[src/rtl/kgp_mul_pkg.sv]
`default_nettype none
// ============================================================================
// Module      : kgp_mul_pkg
// Description : Shared op encodings, FSM state codes and sizing constants
// Revision    : 1.0
// ============================================================================
package kgp_mul_pkg;

    localparam int WIDTH = 32;
    localparam int ITER  = 32;

    localparam logic [1:0] OP_MULU = 2'b00;
    localparam logic [1:0] OP_MUL  = 2'b01;
    localparam logic [1:0] OP_MFHI = 2'b10;
    localparam logic [1:0] OP_NOP  = 2'b11;

    localparam logic [1:0] ST_IDLE = 2'd0;
    localparam logic [1:0] ST_CALC = 2'd1;
    localparam logic [1:0] ST_FIX  = 2'd2;
    localparam logic [1:0] ST_DONE = 2'd3;

endpackage
`default_nettype wire

[src/rtl/mul_unit_if.sv]
`default_nettype none
// ============================================================================
// Module      : mul_unit_if
// Description : Issue and register-file write bundle of the multiply unit
// Revision    : 1.0
// ============================================================================
interface mul_unit_if #(
    parameter int WIDTH      = 32,
    parameter int ADDR_WIDTH = 5
);
    logic                  start;
    logic [1:0]            op;
    logic [WIDTH-1:0]      srcA;
    logic [WIDTH-1:0]      srcB;
    logic [ADDR_WIDTH-1:0] destAddr;
    logic                  busy;
    logic                  done;
    logic                  writeEnable;
    logic [ADDR_WIDTH-1:0] writeAddr;
    logic [WIDTH-1:0]      writeData;
    logic [WIDTH-1:0]      hi;

    modport master (
        output start, op, srcA, srcB, destAddr,
        input  busy, done, writeEnable, writeAddr, writeData, hi
    );

    modport slave (
        input  start, op, srcA, srcB, destAddr,
        output busy, done, writeEnable, writeAddr, writeData, hi
    );
endinterface
`default_nettype wire

[src/rtl/seq_mul_core.sv]
`default_nettype none
// ============================================================================
// Module      : seq_mul_core
// Description : Unsigned radix-2 shift-add multiply engine, one bit per step
// Revision    : 1.0
// ============================================================================
module seq_mul_core #(
    parameter int WIDTH  = 32,
    parameter int N_ITER = 32
) (
    input  wire logic               clk,
    input  wire logic               rst,
    input  wire logic               load,
    input  wire logic               step,
    input  wire logic [WIDTH-1:0]   a,
    input  wire logic [WIDTH-1:0]   b,
    output logic      [2*WIDTH-1:0] product,
    output logic                    last
);
    localparam int             CW     = $clog2(N_ITER);
    localparam logic [CW-1:0]  c_last = CW'(N_ITER - 1);

    logic [WIDTH:0]   r_acc;
    logic [WIDTH-1:0] r_mplr;
    logic [WIDTH-1:0] r_mcand;
    logic [CW-1:0]    r_cnt;
    logic [WIDTH:0]   w_sum;

    assign w_sum = r_acc + {1'b0, (r_mplr[0] ? r_mcand : '0)};

    // {acc, mplr} shifts right as one register; the low product bits fill mplr
    always_ff @(posedge clk) begin
        if (!rst) begin
            r_acc   <= '0;
            r_mplr  <= '0;
            r_mcand <= '0;
            r_cnt   <= '0;
        end else if (load) begin
            r_acc   <= '0;
            r_mplr  <= b;
            r_mcand <= a;
            r_cnt   <= '0;
        end else if (step) begin
            r_acc   <= {1'b0, w_sum[WIDTH:1]};
            r_mplr  <= {w_sum[0], r_mplr[WIDTH-1:1]};
            r_cnt   <= r_cnt + 1'b1;
        end
    end

    assign product = {r_acc[WIDTH-1:0], r_mplr};
    assign last    = (r_cnt == c_last);
endmodule
`default_nettype wire

[src/rtl/mul_unit.sv]
`default_nettype none
// ============================================================================
// Module      : mul_unit
// Description : Iterative signed/unsigned multiply with HI register and MFHI
// Revision    : 1.0
// ============================================================================
module mul_unit
    import kgp_mul_pkg::*;
#(
    parameter int WIDTH      = 32,
    parameter int ADDR_WIDTH = 5
) (
    input  wire logic   clk,
    input  wire logic   rst,
    mul_unit_if.slave   bus
);
    logic [1:0]            r_state;
    logic                  r_neg;
    logic                  r_busy;
    logic                  r_done;
    logic                  r_we;
    logic [ADDR_WIDTH-1:0] r_waddr;
    logic [WIDTH-1:0]      r_wdata;
    logic [WIDTH-1:0]      r_hi;

    logic                  w_is_mul;
    logic                  w_accept;
    logic                  w_load;
    logic                  w_step;
    logic                  w_last;
    logic [WIDTH-1:0]      w_mag_a;
    logic [WIDTH-1:0]      w_mag_b;
    logic [2*WIDTH-1:0]    w_prod;
    logic [2*WIDTH-1:0]    w_fixed;

    assign w_is_mul = (bus.op == OP_MUL);
    assign w_accept = bus.start && ((r_state == ST_IDLE) || (r_state == ST_DONE));
    assign w_load   = w_accept && !bus.op[1];
    assign w_step   = (r_state == ST_CALC);

    // Magnitudes stay unsigned, so the most negative operand maps cleanly
    assign w_mag_a = (w_is_mul && bus.srcA[WIDTH-1]) ? -bus.srcA : bus.srcA;
    assign w_mag_b = (w_is_mul && bus.srcB[WIDTH-1]) ? -bus.srcB : bus.srcB;

    seq_mul_core #(
        .WIDTH  (WIDTH),
        .N_ITER (ITER)
    ) u_core (
        .clk     (clk),
        .rst     (rst),
        .load    (w_load),
        .step    (w_step),
        .a       (w_mag_a),
        .b       (w_mag_b),
        .product (w_prod),
        .last    (w_last)
    );

    assign w_fixed = r_neg ? -w_prod : w_prod;

    always_ff @(posedge clk) begin
        if (!rst) begin
            r_state <= ST_IDLE;
            r_neg   <= 1'b0;
            r_busy  <= 1'b0;
            r_done  <= 1'b0;
            r_we    <= 1'b0;
            r_waddr <= '0;
            r_wdata <= '0;
            r_hi    <= '0;
        end else begin
            r_done <= 1'b0;
            r_we   <= 1'b0;
            case (r_state)
                ST_IDLE, ST_DONE: begin
                    if (w_accept) begin
                        r_waddr <= bus.destAddr;
                        case (bus.op)
                            OP_MULU, OP_MUL: begin
                                r_neg   <= w_is_mul && (bus.srcA[WIDTH-1] ^ bus.srcB[WIDTH-1]);
                                r_busy  <= 1'b1;
                                r_state <= ST_CALC;
                            end
                            OP_MFHI: begin
                                r_wdata <= r_hi;
                                r_done  <= 1'b1;
                                r_we    <= 1'b1;
                                r_state <= ST_DONE;
                            end
                            default: begin
                                r_wdata <= '0;
                                r_done  <= 1'b1;
                                r_state <= ST_DONE;
                            end
                        endcase
                    end else begin
                        r_state <= ST_IDLE;
                    end
                end
                ST_CALC: begin
                    if (w_last) begin
                        r_state <= ST_FIX;
                    end
                end
                ST_FIX: begin
                    r_wdata <= w_fixed[WIDTH-1:0];
                    r_hi    <= w_fixed[2*WIDTH-1:WIDTH];
                    r_done  <= 1'b1;
                    r_we    <= 1'b1;
                    r_busy  <= 1'b0;
                    r_state <= ST_DONE;
                end
                default: r_state <= ST_IDLE;
            endcase
        end
    end

    assign bus.busy        = r_busy;
    assign bus.done        = r_done;
    assign bus.writeEnable = r_we;
    assign bus.writeAddr   = r_waddr;
    assign bus.writeData   = r_wdata;
    assign bus.hi          = r_hi;
endmodule
`default_nettype wire

[src/flat_wrapper.sv]
// flat-port wrapper written by rule: the top's interface ports become plain ports
module mul_unit_flat import kgp_mul_pkg::*;
#(
    parameter int WIDTH      = 32,
    parameter int ADDR_WIDTH = 5
)
  (clk, rst, bus_start, bus_op, bus_srcA, bus_srcB, bus_destAddr, bus_busy, bus_done, bus_writeEnable, bus_writeAddr, bus_writeData, bus_hi);
  mul_unit_if #(.WIDTH(WIDTH), .ADDR_WIDTH(ADDR_WIDTH)) bus_i ();
  input  wire logic clk;
  input  wire logic rst;
  input wire logic [$bits(bus_i.start)-1:0] bus_start;
  input wire logic [$bits(bus_i.op)-1:0] bus_op;
  input wire logic [$bits(bus_i.srcA)-1:0] bus_srcA;
  input wire logic [$bits(bus_i.srcB)-1:0] bus_srcB;
  input wire logic [$bits(bus_i.destAddr)-1:0] bus_destAddr;
  output wire logic [$bits(bus_i.busy)-1:0] bus_busy;
  output wire logic [$bits(bus_i.done)-1:0] bus_done;
  output wire logic [$bits(bus_i.writeEnable)-1:0] bus_writeEnable;
  output wire logic [$bits(bus_i.writeAddr)-1:0] bus_writeAddr;
  output wire logic [$bits(bus_i.writeData)-1:0] bus_writeData;
  output wire logic [$bits(bus_i.hi)-1:0] bus_hi;
  assign bus_i.start = bus_start;
  assign bus_i.op = bus_op;
  assign bus_i.srcA = bus_srcA;
  assign bus_i.srcB = bus_srcB;
  assign bus_i.destAddr = bus_destAddr;
  assign bus_busy = bus_i.busy;
  assign bus_done = bus_i.done;
  assign bus_writeEnable = bus_i.writeEnable;
  assign bus_writeAddr = bus_i.writeAddr;
  assign bus_writeData = bus_i.writeData;
  assign bus_hi = bus_i.hi;
  mul_unit #(.WIDTH(WIDTH), .ADDR_WIDTH(ADDR_WIDTH)) u_core (.clk(clk), .rst(rst), .bus(bus_i));
endmodule
[config.mk]
export PLATFORM = ihp-sg13g2
export DESIGN_NAME = mul_unit_flat
export DESIGN_NICKNAME = d
export VERILOG_FILES = /design/src/rtl/kgp_mul_pkg.sv /design/src/rtl/mul_unit_if.sv /design/src/rtl/seq_mul_core.sv /design/src/rtl/mul_unit.sv /design/src/flat_wrapper.sv
export SDC_FILE = /design/constraint.sdc
export NUM_CORES = 1
export LEC_CHECK = 0
export BUFFER_PORTS_ARGS = -buffer_cell sg13g2_buf_1
export CAP_MARGIN = 30
export CORE_MARGIN = 25
export CORE_UTILIZATION = 63
export CTS_BUF_LIST = sg13g2_buf_8
export CTS_CLUSTER_SIZE = 6
export DETAILED_ROUTE_END_ITERATION = 7
export PLACE_DENSITY = 0.86
export SLEW_MARGIN = 20
export SYNTH_ARGS = -nofsm -noshare
export SYNTH_HDL_FRONTEND = slang
export SYNTH_SLANG_ARGS = --single-unit
[constraint.sdc]
create_clock -name clk -period 8.9 [get_ports clk]
set_input_delay 2.67 -clock clk [delete_from_list [all_inputs] [get_ports clk]]
set_output_delay 2.67 -clock clk [all_outputs]
set_load 0.02 [all_outputs]
==> flow_summary.json, run 1 <==
{
  "required_ps": 9080,
  "outcome": "complete, but fails checks",
  "grt_max_degree": 17,
  "cts_resized": 0,
  "start_util_pct": 63.7,
  "cts.sinks": 176,
  "yosys.area.top_type": "dfrbpq_1",
  "port_buffers": 145,
  "setup_tns_ps": 0,
  "min_from": "u_core.bus.writeData[13]",
  "finalPower_mw": 2.08,
  "floorplan.die.width_um": 244,
  "rsz0062_at_grt": "false",
  "antenna_cells": 0,
  "row_count": 51,
  "yosysTopAreaCellShare_pct": 36.2,
  "fmax_mhz": 210,
  "hold_viol_final": 0,
  "synth_area_mm2": 0.0238,
  "drt-wirelength-per-cell_um": 25.5,
  "hold_buffers": 0,
  "hold_path.class": "reg2reg",
  "p_int_mw": 1.63,
  "clk_latency_ps": 310,
  "die_y_um": 244,
  "vias": 12700,
  "leakage_nw": 811,
  "gr-total-overflow": 0,
  "switching_share_pct": 21.7,
  "ys_warn_count": 1,
  "timing.rr.start": "u_core.u_core.r_mplr[0]",
  "dpl.hpwl_mm": 42.8,
  "drc": 0,
  "powerDensity_mw_per_mm2": 78.7,
  "pwr-share-clk_pct": 31.5,
  "cts_buffers": 49,
  "slew_viol_final": 0,
  "clock_skew_ps": 8.70,
  "crit_type": "in2reg",
  "ant_nets": 0,
  "first_iter_violations": 1142,
  "grt_pass1_wl_mm": 82.0,
  "crit_start": "bus_srcA[0]",
  "cp-end-kind": "register",
  "die_area_mm2": 0.0598,
  "max_slew.worst_pin.slew_ps": 430,
  "antenna_found_initial": 0,
  "num_io_pins": 146,
  "pwr-share-seq_pct": 56.0,
  "drv_cap": 0,
  "cp_max_fo": 5,
  "well_tap_count": 0,
  "period_minus_slack_ps": 4760,
  "layout.nets": 2139,
  "place_congestion": 0.540,
  "max-slew-margin-rel_pct": 82.8,
  "drt_wl_total_mm": 53.1,
  "period_share_pct": 53.5,
  "ys_types": 39,
  "grt_pass1_vias": 12300,
  "drive_gt1_share_pct": 3.17,
  "post_drt_via_cell_ratio": 6.13,
  "failed_checks": "max-fanout violations",
  "ys_seq_elements": 176,
  "syn_avg_cell_area_um2": 13.3,
  "cts_max_level": 5,
  "grt_usage_pct": 11.6,
  "cts-root-buf": "buf_8",
  "cts_setup_buffers": 0,
  "setup_viol": 0,
  "combPwrFrac_pct": 12.5,
  "ys.flop_type": "dfrbpq_1",
  "syn_inst": 1789,
  "clkTransAtPathRegs_ps": 30,
  "fp.coreArea_mm2": 0.0374,
  "worstPathArrival_ps": 4940,
  "synth_area_leaders": "dfrbpq_1, nor2_1, xnor2_1",
  "cts_tree": "built",
  "power_switching_mw": 0.452,
  "worst_setup_path_start_kind": "input pin",
  "dr.pass1.iters": 5,
  "area_growth_pct": 11.0,
  "ir_drop_uv": 1440,
  "max-clock-path-buffers": 3,
  "drv_fanout": 1,
  "yosysSeqAreaShare_pct": 36.2
}
[worst max-delay path: stages]
cell and delay [ps]:
buf_1 90, or4_1 280, nor4_2 150, nand4_1 250
nor4_2 190, nand4_1 320, nor4_2 240, nand2b_2 120
or4_1 200, or3_2 180, or4_1 170, a21oi_2 70
[placed cells by master, fill, tap and decap left out, types with 2 or more instances in the layout]
cell / n
a21o_1: 14
a21oi_1: 158
a221oi_1: 26
a22oi_1: 48
and2_1: 33
and3_1: 17
and4_1: 6
buf_1: 294
buf_8: 49
dfrbpq_1: 176
inv_1: 64
mux2_1: 10
nand2_1: 169
nand2b_1: 22
nand2b_2: 2
nand3_1: 33
nand3b_1: 4
nand4_1: 14
nor2_1: 262
nor2b_1: 18
nor3_1: 111
nor4_1: 11
nor4_2: 7
o21ai_1: 131
or2_1: 17
or2_2: 3
or3_1: 8
or4_1: 8
tiehi: 176
xnor2_1: 120
xor2_1: 63
[worst paths after layout]
kind                                                  end  depth (start not counted)  slack, ps
worst max-delay path            u_core.u_core.r_mcand[31]                         12       4140
worst min-delay path             u_core.bus.writeData[13]                          2        310
worst max register to register    u_core.u_core.r_acc[29]                         16       6050
worst min register to register   u_core.bus.writeData[13]                          2        310
[per-layer routing]
| metal | up-vias | global-route usage, % | wire length [um] |
|---|---|---|---|
| Metal1 | 6451 | - | - |
| Metal5 | - | 0 | 34 |
| Metal2 | 5710 | 28.2 | 25700 |
| Metal3 | 575 | 19.0 | 24500 |
| Metal4 | 10 | 0.323 | 2880 |
[registers in the layout, indices dropped and copies added (netlist names), 2 cells and up]
signal,flops
u_core.bus.hi,32
u_core.u_core.r_acc,32
u_core.bus.writeData,32
u_core.r_state,2
u_core.u_core.r_mplr,32
u_core.u_core.r_mcand,32
u_core.u_core.r_cnt,5
u_core.bus.writeAddr,5
[cell type report]
type / instances / area [um2]
timing repair buffer: 294 / 2130
inverter: 48 / 261
clock buffer: 49 / 1160
sequential: 176 / 8620
multi-input combinational: 1320 / 12900
clock inverter: 16 / 87.1
tie: 176 / 1280
fill: 1813 / 10900
[cells by family (layout without fill, tap and decap cells)]
kind of cell / Yosys count / count (layout) / synth area share [%]
compound gates: 378 / 378 / 15.6
xor+xnor: 183 / 183 / 11.2
buf+inv: 292 / 407 / 9.57
flops: 176 / 176 / 36.2
mux: 10 / 10 / 0.762
other cells: 1 / 176 / 0.0305
simple gates: 749 / 749 / 26.7
[power groups by stage]
stage | clock (mW) | sequential (mW) | combinational [mW]
after floorplan | 0 | 1.16 | 0.198
after global placement | 0 | 1.17 | 0.244
after detailed placement | 0 | 1.17 | 0.252
after CTS | 0.656 | 1.17 | 0.255
after global routing | 0.691 | 1.17 | 0.287
final | 0.656 | 1.17 | 0.260
[through the flow]
step / util [%] / cells / setup slack, ps / cell area (um2) / hold slack [ps]
2_1_floorplan: - / 1964 / 4200 / 25100 / 305
3_3_place_gp: 67.4 / 2014 / 4000 / 25200 / 290
3_5_place_dp: 67.4 / 2014 / 3860 / 25200 / 299
4_1_cts: 70.8 / 2079 / 4170 / 26500 / 308
5_1_grt: 70.8 / 2079 / 3980 / 26500 / 323
6_report: 70.8 / 2079 / 4140 / 26500 / 309
[synthesized netlist by cell type (8+ instances only)]
master    instances
a21o_1           14
a21oi_1         158
a221oi_1         26
a22oi_1          48
and2_1           33
and3_1           17
buf_1           208
buf_2            22
dfrbpq_1        176
inv_1            48
mux2_1           10
nand2_1         169
nand2b_1         22
nand3_1          33
nand4_1          14
nor2_1          262
nor2b_1          18
nor3_1          111
nor4_1           11
o21ai_1         131
or2_1            17
or3_1             8
or4_1             8
xnor2_1         120
xor2_1           63
No activity file was read; power rests on OpenSTA's default activity.
==> run 2, diff against run 1 <==
--- a/config.mk
+++ b/config.mk
@@ -5,14 +5,15 @@
 export SDC_FILE = /design/constraint.sdc
 export NUM_CORES = 1
 export LEC_CHECK = 0
+export ABC_AREA = 1
 export BUFFER_PORTS_ARGS = -buffer_cell sg13g2_buf_1
 export CAP_MARGIN = 30
 export CORE_MARGIN = 25
-export CORE_UTILIZATION = 63
+export CORE_UTILIZATION = 61
 export CTS_BUF_LIST = sg13g2_buf_8
 export CTS_CLUSTER_SIZE = 6
 export DETAILED_ROUTE_END_ITERATION = 7
-export PLACE_DENSITY = 0.86
+export PLACE_DENSITY = 0.84
 export SLEW_MARGIN = 20
 export SYNTH_ARGS = -nofsm -noshare
 export SYNTH_HDL_FRONTEND = slang
==> constraint.sdc (replaced) <==
create_clock -name clk -period 4.9 [get_ports clk]
set_input_delay 1.47 -clock clk [delete_from_list [all_inputs] [get_ports clk]]
set_output_delay 1.47 -clock clk [all_outputs]
set_load 0.02 [all_outputs]
==> run 2 against run 1 <==
The flow still finishes with violations (max-fanout violations); register-to-register slack got worse by 4700 ps; first-iteration DRC count fell by 30%; clock power rose by 81%; total power rose by 110%; sequential power rose by 100%; global-route usage fell by 0.38 points; critical endpoint unchanged; highest routed layer unchanged.
==> flow_summary.json, run 2 <==
{
  "cts_tree": "built",
  "hold_buffers": 0,
  "powerDensity_mw_per_mm2": 180,
  "ys_seq_elements": 176,
  "well_tap_count": 0,
  "grt_max_degree": 17,
  "worst_setup_path_start_kind": "input pin",
  "drv_cap": 0,
  "slew_viol_final": 0,
  "die_y_um": 235,
  "crit_type": "in2reg",
  "postLayoutCellArea_mm2": 0.0245,
  "antenna_cells": 0,
  "gr-total-overflow": 0,
  "leakage_nw": 656,
  "cts-root-buf": "buf_8",
  "failed_checks": "max-fanout violations",
  "combPwrFrac_pct": 20.0,
  "finalPower_mw": 4.41,
  "drt-wirelength-per-cell_um": 23.7,
  "post_drt_via_cell_ratio": 5.86,
  "critPathBufInv": 4,
  "cts_buffers": 49,
  "row_count": 48,
  "first_iter_violations": 802,
  "clock_skew_ps": 8.19,
  "grt_pass1_vias": 11200,
  "crit_top_cell": "nor2_1",
  "p_int_mw": 3.26,
  "pwr-share-seq_pct": 53.1,
  "antenna_found_initial": 0,
  "setup_viol": 0,
  "syn_inst": 1566,
  "fin_hold_ws_ps": 293,
  "setup_tns_ps": 0,
  "drv_fanout": 1,
  "port_buffers": 145,
  "clkTransAtPathRegs_ps": 30,
  "ir_drop_uv": 2910,
  "ys.flop_type": "dfrbpq_1",
  "layout_commonest_cell": "buf_1",
  "syn_avg_cell_area_um2": 13.3,
  "grt_pass1_wl_mm": 73.2,
  "grt_usage_pct": 11.3,
  "layout.nets": 2033,
  "nFillCells": 1659,
  "required_ps": 5070,
  "die_area_mm2": 0.0551,
  "drc": 0,
  "cts.sinks": 176,
  "place_congestion": 0.563,
  "multiInputGateArea_mm2": 0.0107,
  "dpl-instance-area_mm2": 0.0232,
  "max-clock-path-buffers": 3,
  "max_slew.worst_pin.slew_ps": 349,
  "pwr-share-clk_pct": 26.9,
  "hold_viol_final": 0,
  "setup_slack_ps": 474,
  "ys_warn_count": 1,
  "fp.coreArea_mm2": 0.0334,
  "clk_latency_ps": 310,
  "critPathMaxStageDelay_ps": 260,
  "rsz0062_at_grt": "false",
  "cts_max_level": 5,
  "synth_area_leaders": "dfrbpq_1, o21ai_1, a21oi_1",
  "dpl.hpwl_mm": 37.9,
  "drt_wl_total_mm": 46.8,
  "ant_nets": 0,
  "period_minus_slack_ps": 4430,
  "dr.pass1.iters": 5,
  "num_io_pins": 146,
  "fmax_mhz": 226,
  "ys_types": 33,
  "floorplan.die.width_um": 235,
  "outcome": "complete, but fails checks",
  "yosys.area.top_type": "dfrbpq_1",
  "yosysTopAreaCellShare_pct": 41.4,
  "regArea_mm2": 0.00862,
  "synth_most_common_cell": "o21ai_1",
  "cts_resized": 0,
  "area_growth_pct": 17.7,
  "cts_setup_buffers": 0,
  "drive_gt1_share_pct": 4.26,
  "worstPathArrival_ps": 4600,
  "power_switching_mw": 1.16,
  "cp_max_fo": 3,
  "synth_area_mm2": 0.0208,
  "dp_slack_ps": 94.5,
  "synthTopCellsByCount": "o21ai_1, a21oi_1, nand2_1",
  "yosysSeqAreaShare_pct": 41.4,
  "period_share_pct": 90.3,
  "vias": 11600,
  "cp-end-kind": "register",
  "hold_path.class": "reg2reg",
  "switching_share_pct": 26.2,
  "max-slew-margin-rel_pct": 86.1,
  "slowest_stage": "nor4_1",
  "start_util_pct": 62.4,
  "most-common-layout-cells": "buf_1, o21ai_1, a21oi_1",
  "crit_family": "simple AND/OR/NAND/NOR gates"
}
run 2: cell type report:
class	instances	share of cell area (%)
clock buffers	49	4.72
clock inverters	16	0.356
inverters	138	3.10
multi-input cells	1153	43.6
flip-flops and latches	176	35.2
tie cells	176	5.21
repair buffers	265	7.85
run 2: final timing paths:
kind,start,to,slack (ps),cells after the start
hold reg to reg,u_core.bus.writeAddr[0],u_core.bus.writeAddr[0],290,2
hold / removal,u_core.bus.writeAddr[0],u_core.bus.writeAddr[0],290,2
setup reg to reg,u_core.u_core.r_mplr[0],u_core.bus.hi[31],1330,31
setup / recovery,bus_srcA[1],u_core.u_core.r_mcand[31],470,25
run 2: worst register-to-register path: cells and delay by family (launching register included):
kind,cells,stage delay [ps]
buf+inv,1,40
compound gates,1,90
xor+xnor,1,130
simple gates,28,2940
flops,1,260
run 2: metal layers:
metal	track usage [%]	routed length (um)	vias to the layer above
Metal3	16.7	19500	395
Metal5	0	1	-
Metal2	29.6	25000	5190
Metal4	0.135	2210	2
Metal1	-	-	5972
run 2: power by group through the flow:
stage / Clock [mW] / Sequential [mW] / Combinational (mW)
2_1_floorplan: 0 / 2.36 / 0.573
3_3_place_gp: 0 / 2.35 / 0.837
3_5_place_dp: 0 / 2.36 / 0.864
4_1_cts: 1.19 / 2.34 / 0.872
5_1_grt: 1.26 / 2.36 / 0.981
6_report: 1.19 / 2.34 / 0.884
run 2: cell families after synthesis:
| group | Yosys count | synth area share (%) |
|---|---|---|
| buffers and inverters | 236 | 7.27 |
| AO/OA/AOI/OAI | 486 | 21.7 |
| AND/OR/NAND/NOR | 560 | 22.1 |
| other | 1 | 0.0349 |
| flip-flops | 176 | 41.4 |
| XOR/XNOR | 107 | 7.46 |
run 2: metrics by stage:
| step | cells | utilization (%) |
|---|---|---|
| 6_report | 1973 | 73.4 |
| 3_5_place_dp | 1908 | 69.7 |
| 2_1_floorplan | 1741 | - |
| 4_1_cts | 1973 | 73.4 |
| 3_3_place_gp | 1908 | 69.7 |
| 5_1_grt | 1973 | 73.4 |
==> run 3, diff against run 2 <==
--- a/config.mk
+++ b/config.mk
@@ -6,14 +6,16 @@
 export NUM_CORES = 1
 export LEC_CHECK = 0
 export ABC_AREA = 1
-export BUFFER_PORTS_ARGS = -buffer_cell sg13g2_buf_1
 export CAP_MARGIN = 30
+export CELL_PAD_IN_SITES_DETAIL_PLACEMENT = 1
+export CELL_PAD_IN_SITES_GLOBAL_PLACEMENT = 2
 export CORE_MARGIN = 25
-export CORE_UTILIZATION = 61
+export CORE_UTILIZATION = 41
 export CTS_BUF_LIST = sg13g2_buf_8
 export CTS_CLUSTER_SIZE = 6
 export DETAILED_ROUTE_END_ITERATION = 7
-export PLACE_DENSITY = 0.84
+export DONT_BUFFER_PORTS = 1
+export PLACE_DENSITY_LB_ADDON = 0.1
 export SLEW_MARGIN = 20
 export SYNTH_ARGS = -nofsm -noshare
 export SYNTH_HDL_FRONTEND = slang
==> run 3 against run 2 <==
The run still ends with max-fanout violations unresolved; sequential share of layout area rose by 1.8 points; via count fell by 9.0%; final area fell by 4.7%; worst setup slack improved by 140 ps; clock skew rose by 0.83 ps; die area rose by 38%; flip-flop and latch count did not move; utilization fell by 27 points; register-to-register slack improved by 20 ps; critical path depth fell by 1; count of clock-buffer cells in the layout did not move; non-clock buffer count fell by 159; critical endpoint unchanged; largest power group unchanged.
==> flow_summary.json, run 3 (same netlist as run 2, synthesis figures left out) <==
{
  "outcome": "complete, but fails checks",
  "failed_checks": "max-fanout violations",
  "antenna_found_initial": 0,
  "reg2reg_depth": 31,
  "start_util_pct": 41.5,
  "cts-root-buf": "buf_8",
  "drive_gt1_share_pct": 4.58,
  "antenna_cells": 0,
  "combPwrFrac_pct": 17.2,
  "drc": 0,
  "rsz0062_at_grt": "false",
  "pwr-share-clk_pct": 27.4,
  "period_minus_slack_ps": 4290,
  "grt_usage_pct": 8.80,
  "die_y_um": 275,
  "well_tap_count": 0,
  "post_drt_via_cell_ratio": 5.80,
  "vias": 10500,
  "utilization_pct": 46.6,
  "cts_buffers": 49,
  "row_count": 59,
  "setup_tns_ps": 0,
  "cts_tree": "built",
  "ir_drop_uv": 4210,
  "hold_viol_final": 0,
  "period_share_pct": 87.5,
  "use_metal3_pct": 13.5,
  "clk_latency_ps": 310,
  "p_int_mw": 3.22,
  "max_slew.worst_pin.slew_ps": 411,
  "timing.rr.start": "u_core.u_core.r_mplr[0]",
  "switching_share_pct": 26.2,
  "cts.sinks": 176,
  "grt_max_degree": 81,
  "pwr-share-seq_pct": 55.3,
  "hold_buffers": 0,
  "post-place-cells": 1749,
  "r2r_end": "u_core.bus.hi[28]",
  "die_area_mm2": 0.0758,
  "r2r_setup_slack_ps": 1350,
  "first_iter_violations": 432,
  "power_switching_mw": 1.14,
  "cp_max_fo": 3,
  "drt_wl_total_mm": 50.9,
  "layout.nets": 1874,
  "cts_resized": 0,
  "cts_max_level": 5,
  "port_buffers": 0,
  "grt.busiest_layer": "Metal2",
  "dpl.hpwl_mm": 41.2,
  "fmax_mhz": 233,
  "max-slew-margin-rel_pct": 83.6,
  "metal4_usage_pct": 0.0169,
  "most-common-layout-cells": "o21ai_1, a21oi_1, nand2_1",
  "powerDensity_mw_per_mm2": 187,
  "dr.pass1.iters": 4,
  "hold_depth": 2,
  "required_ps": 5070,
  "num_io_pins": 146,
  "place_congestion": 0.513,
  "hold_path.class": "reg2reg",
  "worstPathArrival_ps": 4460,
  "metal2_usage_pct": 22.6,
  "min_to": "u_core.u_core.r_mcand[4]",
  "setup_viol": 0,
  "grt_pass1_wl_mm": 78.5,
  "worst_setup_path_start_kind": "input pin",
  "drv_fanout": 1,
  "clkTransAtPathRegs_ps": 30,
  "floorplan.die.width_um": 275,
  "slew_viol_final": 0,
  "min_from": "u_core.u_core.r_mcand[4]",
  "cts_setup_buffers": 0,
  "fp.coreArea_mm2": 0.0501,
  "layout_commonest_cell": "o21ai_1",
  "leakage_nw": 1570,
  "crit_type": "in2reg",
  "fin_hold_ws_ps": 291,
  "clock_skew_ps": 9.02,
  "ant_nets": 0,
  "drv_cap": 0,
  "grt_pass1_vias": 11200,
  "cp-end-kind": "register",
  "final_cells": 1814,
  "drt-wirelength-per-cell_um": 28.0,
  "area_growth_pct": 12.1,
  "gr-total-overflow": 0,
  "max-clock-path-buffers": 3
}
==> run 3: worst max-delay path, stage by stage <==
cell      delay [ps]
nor3_1           180
nand2b_1         140
nor4_1           260
nand3b_1         180
nor2_1           100
inv_1             60
nor3_1           120
nand2b_1         110
nor2_1            90
inv_1             50
nor2_1            80
inv_1             60
nor3_1           180
nand3b_1         200
nor3_2           120
nand2b_1         100
nor2_1           100
nand2b_1          90
nor2_1           130
nand3b_1         170
or4_1            220
o21ai_1          100
nand3_1           80
o21ai_1           50
==> run 3: power by group through the flow <==
stage | combinational, mW | clock (mW) | sequential [mW]
final | 0.753 | 1.20 | 2.42
after global routing | 0.858 | 1.29 | 2.44
after CTS | 0.755 | 1.22 | 2.42
after detailed placement | 0.750 | 0 | 2.44
after global placement | 0.735 | 0 | 2.44
after floorplan | 0.573 | 0 | 2.36
==> run 3: per-layer routing <==
layer | up-vias | share of wire (%) | routed length [um]
Metal2 | 4780 | 56 | 28700
Metal5 | - | 0 | 0
Metal1 | 5647 | - | -
Metal3 | 96 | 42 | 21500
Metal4 | 0 | 1.2 | 618
==> run 3: final cells by class <==
| cell class | count | area (um2) |
|---|---|---|
| Multi-Input combinational cell | 1153 | 10700 |
| Clock buffer | 49 | 1160 |
| Clock inverter | 16 | 87.1 |
| Timing Repair Buffer | 106 | 769 |
| Fill cell | 3712 | 26800 |
| Inverter | 138 | 758 |
| Tie cell | 176 | 1280 |
| Sequential cell | 176 | 8620 |
==> run 3: stage by stage <==
stage	total power, mW	cell area (um2)	worst slack (ps)
after detailed placement	3.19	22100	310
after CTS	4.40	23300	632
after floorplan	2.94	22100	948
final	4.37	23300	615
after global placement	3.17	22100	459
after global routing	4.59	23300	242
==> run 3: worst max-delay path by stage <==
stage | startpoint | to | depth (start not counted) | slack, ps
2_1_floorplan | bus_srcA[0] | u_core.u_core.r_mcand[31] | 24 | 950
3_3_place_gp | bus_srcA[0] | u_core.u_core.r_mcand[31] | 24 | 460
3_5_place_dp | bus_srcA[0] | u_core.u_core.r_mcand[31] | 24 | 310
4_1_cts | bus_srcA[0] | u_core.u_core.r_mcand[31] | 24 | 630
5_1_grt | bus_srcA[0] | u_core.u_core.r_mcand[31] | 24 | 240
6_report | bus_srcA[0] | u_core.u_core.r_mcand[31] | 24 | 610
